--- src/rtl/led_pattern_engine.sv ---
// Purpose : LED pattern generator with debounced mode/pause buttons and a step prescaler.
// Latency : raw button edge -> press pulse 2+DEBOUNCE_CYCLES cycles, applied on the following edge.
// Backpr. : none; free-running pin-level block with no flow control.
//
// Ports:
//   clk      system clock
//   rst_n    asynchronous active-low reset
//   buttons  raw asynchronous buttons, [0] = mode, [1] = pause
//   leds     registered LED drive (NUM_LEDS bits)
//   mode     registered current mode (0 BLINK, 1 ROT_L, 2 ROT_R, 3 BOUNCE, 4 COUNT)
//   paused   registered pause state
//   tick     registered one-cycle pattern step pulse
module led_pattern_engine #(
  parameter int NUM_LEDS        = 6,
  parameter int TICK_DIV        = 13_500_000,
  parameter int DEBOUNCE_CYCLES = 270_000,
  parameter bit BTN_ACTIVE_LOW  = 1'b0
) (
  input  logic                clk,
  input  logic                rst_n,
  input  logic [1:0]          buttons,
  output logic [NUM_LEDS-1:0] leds,
  output logic [2:0]          mode,
  output logic                paused,
  output logic                tick
);

  localparam int PW = $clog2(TICK_DIV);
  localparam int DW = (DEBOUNCE_CYCLES > 1) ? $clog2(DEBOUNCE_CYCLES) : 1;
  localparam logic [PW-1:0] PRESC_MAX = PW'(TICK_DIV - 1);
  localparam logic [DW-1:0] DEB_MAX   = DW'(DEBOUNCE_CYCLES - 1);

  typedef enum logic [2:0] {
    MODE_BLINK  = 3'd0,
    MODE_ROT_L  = 3'd1,
    MODE_ROT_R  = 3'd2,
    MODE_BOUNCE = 3'd3,
    MODE_COUNT  = 3'd4
  } mode_e;

  // ---------------------------------------------------------------- buttons
  logic [1:0]    btn_norm;
  logic [1:0]    sync1_q, sync2_q;
  logic [1:0]    deb_q, deb_d;
  logic [1:0]    press_q, press_d;
  logic [DW-1:0] cnt_q [2];
  logic [DW-1:0] cnt_d [2];

  assign btn_norm = buttons ^ {2{BTN_ACTIVE_LOW}};

  // A level is accepted after it has differed from the debounced level on
  // DEBOUNCE_CYCLES consecutive edges; any agreement restarts the count.
  always_comb begin
    for (int b = 0; b < 2; b++) begin
      deb_d[b]   = deb_q[b];
      cnt_d[b]   = '0;
      press_d[b] = 1'b0;
      if (sync2_q[b] != deb_q[b]) begin
        if (cnt_q[b] == DEB_MAX) begin
          deb_d[b]   = sync2_q[b];
          press_d[b] = sync2_q[b];
        end else begin
          cnt_d[b] = cnt_q[b] + DW'(1);
        end
      end
    end
  end

  always_ff @(posedge clk or negedge rst_n) begin
    if (!rst_n) begin
      sync1_q <= '0;
      sync2_q <= '0;
      deb_q   <= '0;
      press_q <= '0;
      cnt_q[0] <= '0;
      cnt_q[1] <= '0;
    end else begin
      sync1_q <= btn_norm;
      sync2_q <= sync1_q;
      deb_q   <= deb_d;
      press_q <= press_d;
      cnt_q[0] <= cnt_d[0];
      cnt_q[1] <= cnt_d[1];
    end
  end

  // ---------------------------------------------------------------- pattern
  mode_e               mode_q, mode_d, mode_eff;
  logic [NUM_LEDS-1:0] leds_q, leds_d;
  logic [PW-1:0]       presc_q, presc_d;
  logic                paused_q, paused_d;
  logic                tick_q, tick_d;
  logic                up_q, up_d;
  logic                wrap;

  function automatic logic [NUM_LEDS-1:0] seed_of(input mode_e m);
    logic [NUM_LEDS-1:0] s;
    case (m)
      MODE_ROT_L, MODE_BOUNCE: s = NUM_LEDS'(1);
      MODE_ROT_R:              s = {1'b1, {(NUM_LEDS-1){1'b0}}};
      default:                 s = '0;
    endcase
    return s;
  endfunction

  function automatic mode_e next_mode(input mode_e m);
    mode_e n;
    case (m)
      MODE_BLINK:  n = MODE_ROT_L;
      MODE_ROT_L:  n = MODE_ROT_R;
      MODE_ROT_R:  n = MODE_BOUNCE;
      MODE_BOUNCE: n = MODE_COUNT;
      default:     n = MODE_BLINK;
    endcase
    return n;
  endfunction

  // Out-of-range mode values behave as BLINK.
  assign mode_eff = (mode_q > MODE_COUNT) ? MODE_BLINK : mode_q;
  assign wrap     = !paused_q && (presc_q == PRESC_MAX);

  always_comb begin
    mode_d   = mode_q;
    leds_d   = leds_q;
    up_d     = up_q;
    presc_d  = presc_q;
    tick_d   = 1'b0;
    // A pause press coinciding with a tick still lets that tick's step land.
    paused_d = paused_q ^ press_q[1];
    if (press_q[0]) begin
      // Mode change overrides a coincident tick: its step and pulse are dropped.
      mode_d  = next_mode(mode_eff);
      leds_d  = seed_of(next_mode(mode_eff));
      up_d    = 1'b1;
      presc_d = '0;
    end else if (!paused_q) begin
      presc_d = wrap ? '0 : presc_q + PW'(1);
      tick_d  = wrap;
      if (wrap) begin
        mode_d = mode_eff;
        case (mode_eff)
          MODE_ROT_L: leds_d = {leds_q[NUM_LEDS-2:0], leds_q[NUM_LEDS-1]};
          MODE_ROT_R: leds_d = {leds_q[0], leds_q[NUM_LEDS-1:1]};
          MODE_BOUNCE: begin
            // Flip direction as the end LED is reached so it is shown for one tick.
            if (up_q) begin
              leds_d = leds_q << 1;
              if (leds_d[NUM_LEDS-1]) up_d = 1'b0;
            end else begin
              leds_d = leds_q >> 1;
              if (leds_d[0]) up_d = 1'b1;
            end
          end
          MODE_COUNT: leds_d = leds_q + NUM_LEDS'(1);
          default:    leds_d = ~leds_q;
        endcase
      end
    end
  end

  always_ff @(posedge clk or negedge rst_n) begin
    if (!rst_n) begin
      mode_q   <= MODE_BLINK;
      leds_q   <= '0;
      up_q     <= 1'b1;
      presc_q  <= '0;
      paused_q <= 1'b0;
      tick_q   <= 1'b0;
    end else begin
      mode_q   <= mode_d;
      leds_q   <= leds_d;
      up_q     <= up_d;
      presc_q  <= presc_d;
      paused_q <= paused_d;
      tick_q   <= tick_d;
    end
  end

  assign leds   = leds_q;
  assign mode   = mode_q;
  assign paused = paused_q;
  assign tick   = tick_q;

endmodule

--- config.mk ---
export PLATFORM = ihp-sg13g2
export DESIGN_NAME = led_pattern_engine
export DESIGN_NICKNAME = d
export VERILOG_FILES = /design/src/rtl/led_pattern_engine.sv
export SDC_FILE = /design/constraint.sdc
export NUM_CORES = 1
export LEC_CHECK = 0
export ABC_AREA = 1
export ABC_CLOCK_PERIOD_IN_PS = 5000
export BUFFER_PORTS_ARGS = -buffer_cell sg13g2_buf_2
export CAP_MARGIN = 10
export CORE_ASPECT_RATIO = 0.9
export CORE_UTILIZATION = 35
export DETAILED_ROUTE_END_ITERATION = 7
export PLACE_DENSITY = 0.47
export SLEW_MARGIN = 5
export SYNTH_ARGS = -nofsm -noshare
export SYNTH_HDL_FRONTEND = slang
export SYNTH_SLANG_ARGS = --single-unit
export TNS_END_PERCENT = 5
--- constraint.sdc ---
create_clock -name clk -period 5 [get_ports clk]
set_clock_uncertainty 0.2 [all_clocks]
set_input_delay 0.5 -clock clk [delete_from_list [all_inputs] [get_ports clk]]
set_output_delay 0.5 -clock clk [all_outputs]
set_load 0.01 [all_outputs]
==> metrics.txt, run 1 <==
top area cells in the synthesized netlist=dfrbpq_1, nor2_1, nor3_1; setup ws final=3.072 ns; Crit Path Category=flip-flop to flip-flop; Total Nets Final=541; placed insts=516; Pint=1380 uW; delay of the slowest critical-path stage=0.25 ns; crit end category=flip-flop; CTS Buffer Depth=2; combinational power share=1.2%; register area=4017 sq um; post-route ant nets=0; Design Area, Final=8491 sq um; Hold Crit Class=flip-flop to flip-flop; cts bufs inserted=17; sequential fraction of the synthesis area=54.31%; Layout fillers=1294; # rows=36; Post-CTS Setup Bufs=0; via count=3313; setup TNS=0 ns; crit-path cells=nand2_2 > nor2_2 > nand2_2 > nor2_2 > and4_1 > nand4_1 > nand2_1 > inv_1 > buf_1 > o21ai_1 > a21oi_1; DIE HEIGHT=172.9 microns; Synth Register Bits=82; CTS root buf=buf_8; DP HPWL=8820 microns; fin cells=549; worst hold margin=0.05202 ns; pins over their fanout limit=1; Worst-Margin Slew=0.3492 ns; die area=32550 sq um; Sw Pwr=235.2 uW; Max Fclk=518.6 MHz; Syn Inst Count=487; mapped cell area=7397 sq um; global route overflow=0; VDD IR max=2.324 mV; Bufs and invs on worst path=2; share of layout cells above drive strength 1=11.48%; critical-path maximum fanout=8; clk slew on worst S/H paths=0.03 ns; RSZ-0062 raised after global routing=no; slowest CP cell=nand2_1; status=finished, violations left; Area growth syn-to-layout=14.79%; final setup vio count=0; Yosys cell types=26; 1st-iter DRT viols=101; I/O pins=15; max-slew violation count=0; area used by multi-input combinational logic=2923 sq um; syn nets=491; Placement Cell Area=7633 sq um; Leak=0.8061 uW; failing checks=fanout limit; switching share of power=14.55%; via-per-instance ratio=6.035; drt wl/cell=21.57 microns; Pwr Density=190.3 nW/um^2; clock share of power=43.8%; vias in the first global route=3380; Largest delay share family, worst path=simple AND/OR/NAND/NOR gates; Starting Density=35.61%; Sinks on Clock Net=82; Critical Path RT=4.97 ns; Slew headroom=86.07%; global-route wire length before repair=19910 microns; Mean Syn Cell Area=15.19 sq um; min cycle time layout=1.928 ns; port buffer count=14; Reg power frac=55.1%; Max Cap Viol=0; Total GRT Usage=5.170%; Core Region=20770 sq um; Synth area leader=dfrbpq_1; worst skew pair latency=0.29 ns; Ys Warns=1; GP Congestion=0.4610; largest net degree at the start of global routing=17; crit path launch type=flip-flop; Diodes inserted=0; share of the synthesized area in the top cell type=54.31%; DP Worst Slack=3.041 ns; Arr. time, crit path=1.90 ns; DRT Pass-1 Iters=4; CTS tree=built; initial antenna violation count=0; die width=188.2 microns; tap cells=0; Final Cycle Share=38.57%; final hold violation count=0; drt drc=0; final wirelength=11840 microns; # H-tree levels=4
state kept, by name, summed over array words and instances (netlist names):
signal / flops
leds: 6
sync2_q: 2
cnt_q: 38
paused: 1
press_q: 2
tick: 1
sync1_q: 2
deb_q: 2
presc_q: 24
mode: 3
up_q: 1
cells in the mapped netlist:
library cell and instances:
a21oi_1 17, a221oi_1 6, a22oi_1 3, and2_1 4, and3_1 3, and4_1 1, buf_1 5, dfrbpq_1 82
inv_1 76, inv_2 1, nand2_1 52, nand2_2 10, nand2b_1 4, nand3_1 16, nand4_1 12, nor2_1 79
nor2_2 6, nor2b_1 2, nor2b_2 5, nor3_1 63, nor3_2 9, nor4_1 7, nor4_2 1, o21ai_1 19
or2_1 1, xor2_1 3
per-stage QoR:
step	utilization, %	total power (uW)
final	40.88	1616
after global routing	40.88	1662
after CTS	40.88	1632
after detailed placement	36.75	916.7
after global placement	36.75	916.6
after floorplan	-	903.0
placed cells by master, fill, tap and decap left out, types with 9 or more instances in the layout:
cell type / netlist / final
nand2_2: 10 / 10
buf_1: 5 / 20
inv_1: 76 / 90
o21ai_1: 19 / 19
nand2_1: 52 / 52
buf_2: 0 / 14
nand3_1: 16 / 16
nor2_1: 79 / 79
buf_16: 0 / 16
nand4_1: 12 / 12
nor3_1: 63 / 63
a21oi_1: 17 / 17
dfrbpq_1: 82 / 82
nor3_2: 9 / 9
metal layers:
layer	global-route usage (%)	wire length, microns	vias up
Metal1	-	-	1781
Metal2	12.11	6058	1487
Metal3	8.887	5577	45
Metal4	0	206	0
Metal5	0	0	-
logic make-up (layout without fill, tap and decap cells):
kind of cell           count (synthesis)  after routing  synth area share (%)
flip-flops                            82             82                 54.31
buffers and inverters                 82            144                 6.181
XOR/XNOR                               3              3                0.5887
AO/OA/AOI/OAI                         45             45                 6.032
AND/OR/NAND/NOR                      275            275                 32.89
what timing repair did:
item                      4_1_cts  5_1_grt
hold endpoints to repair        2        0
resized for setup               0        0
hold buffers                    2        0
cell type report:
class	count	area share, %
multi-input combinational	323	34.42
clock buffer	17	8.825
clock inverter	14	0.8974
timing repair buffer	36	3.590
inverter	77	4.957
sequential	82	47.31
power groups by stage:
stage | Combinational (uW) | Clock (uW) | Sequential, uW
floorplan | 4.71 | 0 | 898
global placement | 18.6 | 0 | 898
detailed placement | 18.6 | 0 | 898
CTS | 19.5 | 723 | 890
global route | 21.6 | 750 | 890
finish | 18.8 | 707 | 890
final timing paths:
check / start / endpoint / slack [ns] / cells past startpoint
max in group asynchronous: rst_n / cnt_q[0] / 3.63 / 4
max reg2reg: presc_q[0] / presc_q[10] / 3.07 / 11
min: press_q[1] / paused / 0.05 / 1
max: presc_q[0] / presc_q[10] / 3.07 / 11
min reg2reg: press_q[1] / paused / 0.05 / 1
min in group asynchronous: rst_n / cnt_q[13] / 0.23 / 1
Note: power is estimated with default switching activity, not from simulation.
==> run 2: changes to the inputs <==
ABC_CLOCK_PERIOD_IN_PS = 1800   (was 5000)
clock period = 1.8 ns   (was 5 ns; I/O delays follow)
==> metrics.txt, run 2 (synthesized netlist as in run 1, its figures left out) <==
# rows=36; Final Cycle Share=97.45%; Max Cap Viol=0; worst hold margin=0.003105 ns; worst flop-to-flop path startpoint=presc_q[0]; Worst-Margin Slew=0.2525 ns; worst hold path endpoint=sync2_q[1]; Worst Hold Launch=sync1_q[1]; critical-path maximum fanout=4; worst skew pair latency=0.30 ns; Max Fclk=570.1 MHz; Layout fillers=1303; cts bufs inserted=17; Total GRT Usage=5.295%; Final Core Density=42.00%; Hold Crit Class=flip-flop to flip-flop; status=finished, violations left; via-per-instance ratio=5.918; Crit Path Category=flip-flop to flip-flop; die width=188.2 microns; clk slew on worst S/H paths=0.03 ns; largest net degree at the start of global routing=17; CTS tree=built; DIE HEIGHT=172.9 microns; post-route ant nets=0; initial antenna violation count=0; Leak=0.7906 uW; crit path launch type=flip-flop; Total Nets Final=563; RSZ-0062 raised after global routing=yes; r2r endpoint=presc_q[19]; via count=3379; # H-tree levels=4; Slew headroom=89.93%; Diodes inserted=0; CTS Buffer Depth=2; crit path from=presc_q[0]; final wirelength=12090 microns; register area=4026 sq um; setup TNS=0 ns; most common cell after layout, fill and taps aside=inv_1; max-slew violation count=0; VDD IR max=7.195 mV; Biggest register=cnt_q; final setup vio count=0; I/O pins=15; GP Congestion=0.4600; DP HPWL=9055 microns; Sinks on Clock Net=82; share of layout cells above drive strength 1=14.19%; Largest register FFs=38; die area=32550 sq um; Critical Path RT=1.78 ns; pins over their fanout limit=1; 1st-iter DRT viols=142; Arr. time, crit path=1.73 ns; Pwr Density=515.2 nW/um^2; port buffer count=14; most frequent cells in the layout=inv_1, dfrbpq_1, nor2_1; global route overflow=0; Core Region=20770 sq um; R2R setup slack=0.05 ns; drt wl/cell=21.16 microns; WHS Path Cells=0; drt drc=0; R2R cell count=13; min cycle time layout=1.754 ns; area used by multi-input combinational logic=2952 sq um; total power=4494 uW; Starting Density=35.61%; global-route wire length before repair=20170 microns; failing checks=fanout limit; tap cells=0; vias in the first global route=3533; final hold violation count=0; DRT Pass-1 Iters=4; CTS root buf=buf_8; crit end category=flip-flop; Area growth syn-to-layout=17.93%
==> run 2: routing by layer <==
metal	vias to the layer above	GRT usage, %	wire, microns	part of all wire (%)
Metal3	51	9.076	5575	46
Metal1	1837	-	-	-
Metal2	1491	12.44	6262	52
Metal4	0	0	248	2.1
Metal5	-	0	0	0
==> run 2: area by class of cell <==
class,instances,area share [%]
Inverter,77,4.825
Clock inverter,14,0.8735
Clock buffer,17,8.590
Sequential cell,82,46.15
Multi-Input combinational cell,323,33.84
Timing Repair Buffer,58,5.720
==> run 2: worst max-delay path, cell delays in order (launching register included) <==
cell	delay (ns)
dfrbpq_1	0.20
nand2_2	0.08
nor2_2	0.06
nand2_2	0.06
nor2_2	0.06
nand4_1	0.11
buf_2	0.13
nor3_2	0.13
nand4_1	0.19
nor3_2	0.16
nand2_2	0.09
nor2b_2	0.09
nor2_2	0.05
nor2_2	0.05
==> run 2: what timing repair did <==
| action | in CTS | in global routing |
|---|---|---|
| setup endpoints to repair | 2 | 16 |
| hold buffers | 4 | 0 |
| setup buffers | 0 | 6 |
| gates resized for setup | 1 | 12 |
| hold endpoints to repair | 6 | 0 |
| pin swaps | 0 | 7 |
==> run 2: stage by stage <==
stage	worst slack [ns]	area, sq um	std cells
floorplan	0.1641	7397	487
global placement	0.02031	7740	530
detailed placement	-0.009428	7740	530
CTS	-0.01295	8638	565
global route	-0.06163	8724	571
finish	0.04594	8724	571
==> run 2: where the power goes <==
part / switching [uW] / internal (uW) / total [uW]
registers: 5.09 / 2470 / 2480
clock network: 610 / 1350 / 1960
logic: 38.0 / 17.4 / 55.5
==> run 2: how the worst max path moves through the flow <==
stage                              to  slack [ns]  cells past startpoint
after floorplan           presc_q[19]        0.16                     12
after detailed placement    cnt_q[18]      -0.009                     13
after global routing      presc_q[19]       -0.06                     13
after CTS                   cnt_q[34]       -0.01                     10
final                     presc_q[19]        0.05                     13
after global placement      cnt_q[18]        0.02                     13
==> run 3: changes to the inputs <==
BUFFER_PORTS_ARGS = -buffer_cell sg13g2_buf_1   (was -buffer_cell sg13g2_buf_2)
==> metrics.txt, run 3 (synthesized netlist as in run 1, its figures left out) <==
status=finished, violations left; failing checks=hold timing, fanout limit; drt drc=0; Total Nets Final=562; fin cells=570; pins over their fanout limit=1; Total GRT Usage=5.173%; Hold Crit Class=flip-flop to flip-flop; Design Area, Final=8682 sq um; initial antenna violation count=0; share of layout cells above drive strength 1=11.75%; Area growth syn-to-layout=17.37%; crit-path cells=nand2_2 > nor2_2 > nand2_2 > nor2_2 > nand4_1 > nor3_2 > nand4_1 > nor3_2 > buf_1 > nand4_1 > nand2_1 > nor2_1; area used by multi-input combinational logic=2963 sq um; Slew headroom=89.86%; global-route wire length before repair=20030 microns; die width=188.2 microns; Critical Path RT=1.78 ns; CTS tree=built; CTS root buf=buf_8; Max Cap Viol=0; global route overflow=0; worst hold margin=-0.005900 ns; critical-path maximum fanout=4; Arr. time, crit path=1.77 ns; Largest register FFs=38; cts bufs inserted=17; max-slew violation count=0; vias in the first global route=3484; I/O pins=15; most frequent cells in the layout=inv_1, dfrbpq_1, nor2_1; GP Congestion=0.4607; Sinks on Clock Net=82; Biggest register=cnt_q; Leak=0.7951 uW; port buffer count=14; min cycle time layout=1.793 ns; placed insts=529; Max Fclk=557.6 MHz; DRT Pass-1 Iters=4; Crit Path Category=flip-flop to flip-flop; via-per-instance ratio=5.942; register area=4023 sq um; tap cells=0; # rows=36; worst skew pair latency=0.29 ns; clk slew on worst S/H paths=0.03 ns; largest net degree at the start of global routing=17; DP HPWL=8874 microns; DIE HEIGHT=172.9 microns; Placement Cell Area=7715 sq um; drt wl/cell=21.25 microns; Diodes inserted=0; VDD IR max=10.41 mV; Bufs and invs on worst path=1; Largest delay share family, worst path=simple AND/OR/NAND/NOR gates; Pwr Density=518.7 nW/um^2; final hold violation count=4; final wirelength=12110 microns; Final Core Density=41.80%; cell mode on critical path=nand4_1; final setup vio count=0; total power=4504 uW; via count=3387; delay of the slowest critical-path stage=0.23 ns; Final Cycle Share=99.63%; die area=32550 sq um; Core Region=20770 sq um; 1st-iter DRT viols=129; RSZ-0062 raised after global routing=yes; Starting Density=35.61%; # H-tree levels=4; CTS Buffer Depth=2; crit path launch type=flip-flop; most common cell after layout, fill and taps aside=inv_1; slowest CP cell=nand4_1; Worst-Margin Slew=0.2542 ns; post-route ant nets=0; setup TNS=0 ns; Layout fillers=1296; crit end category=flip-flop
run 3: path summary, 6_finish.rpt:
check | from | endpoint | slack (ns) | cells past startpoint
worst max-delay path | presc_q[0] | presc_q[22] | 0.007 | 12
worst min-delay path | sync1_q[0] | sync2_q[0] | -0.006 | 0
worst max register to register | presc_q[0] | presc_q[22] | 0.007 | 12
worst min register to register | sync1_q[0] | sync2_q[0] | -0.006 | 0
max in group asynchronous | rst_n | mode[1] | 0.93 | 3
min in group asynchronous | rst_n | cnt_q[3] | 0 | 1
run 3: area by class of cell:
type	instances	share of cell area, %
flip-flops and latches	82	46.33
clock buffers	17	8.631
repair buffers	57	5.183
multi-input cells	323	34.13
clock inverters	14	0.8777
inverters	77	4.848
run 3: where the power goes:
| group | switching [uW] | internal, uW |
|---|---|---|
| logic | 37.9 | 14.2 |
| registers | 5.13 | 2470 |
| clock network | 624 | 1350 |
run 3: timing repair:
action / 4_1_cts / 5_1_grt
setup endpoints to repair: 0 / 17
resized for setup: 0 / 13
hold buffers: 2 / 0
hold endpoints to repair: 2 / 0
setup buffers: 0 / 8
run 3: per-layer routing:
layer,vias to the layer above,part of all wire (%),wire [microns],track usage (%)
Metal4,0,1.2,147,0
Metal5,-,0,0,0
Metal3,35,47,5728,8.971
Metal1,1831,-,-,-
Metal2,1521,51,6233,12.01
run 3: metrics by stage:
stage | worst slack, ns | hold slack [ns]
global placement | 0.06577 | -0.001852
CTS | 0.01566 | 0.0007379
finish | 0.006672 | -0.005900
floorplan | 0.1641 | -0.01642
global route | -0.08980 | 0.004274
detailed placement | 0.03722 | -0.01029
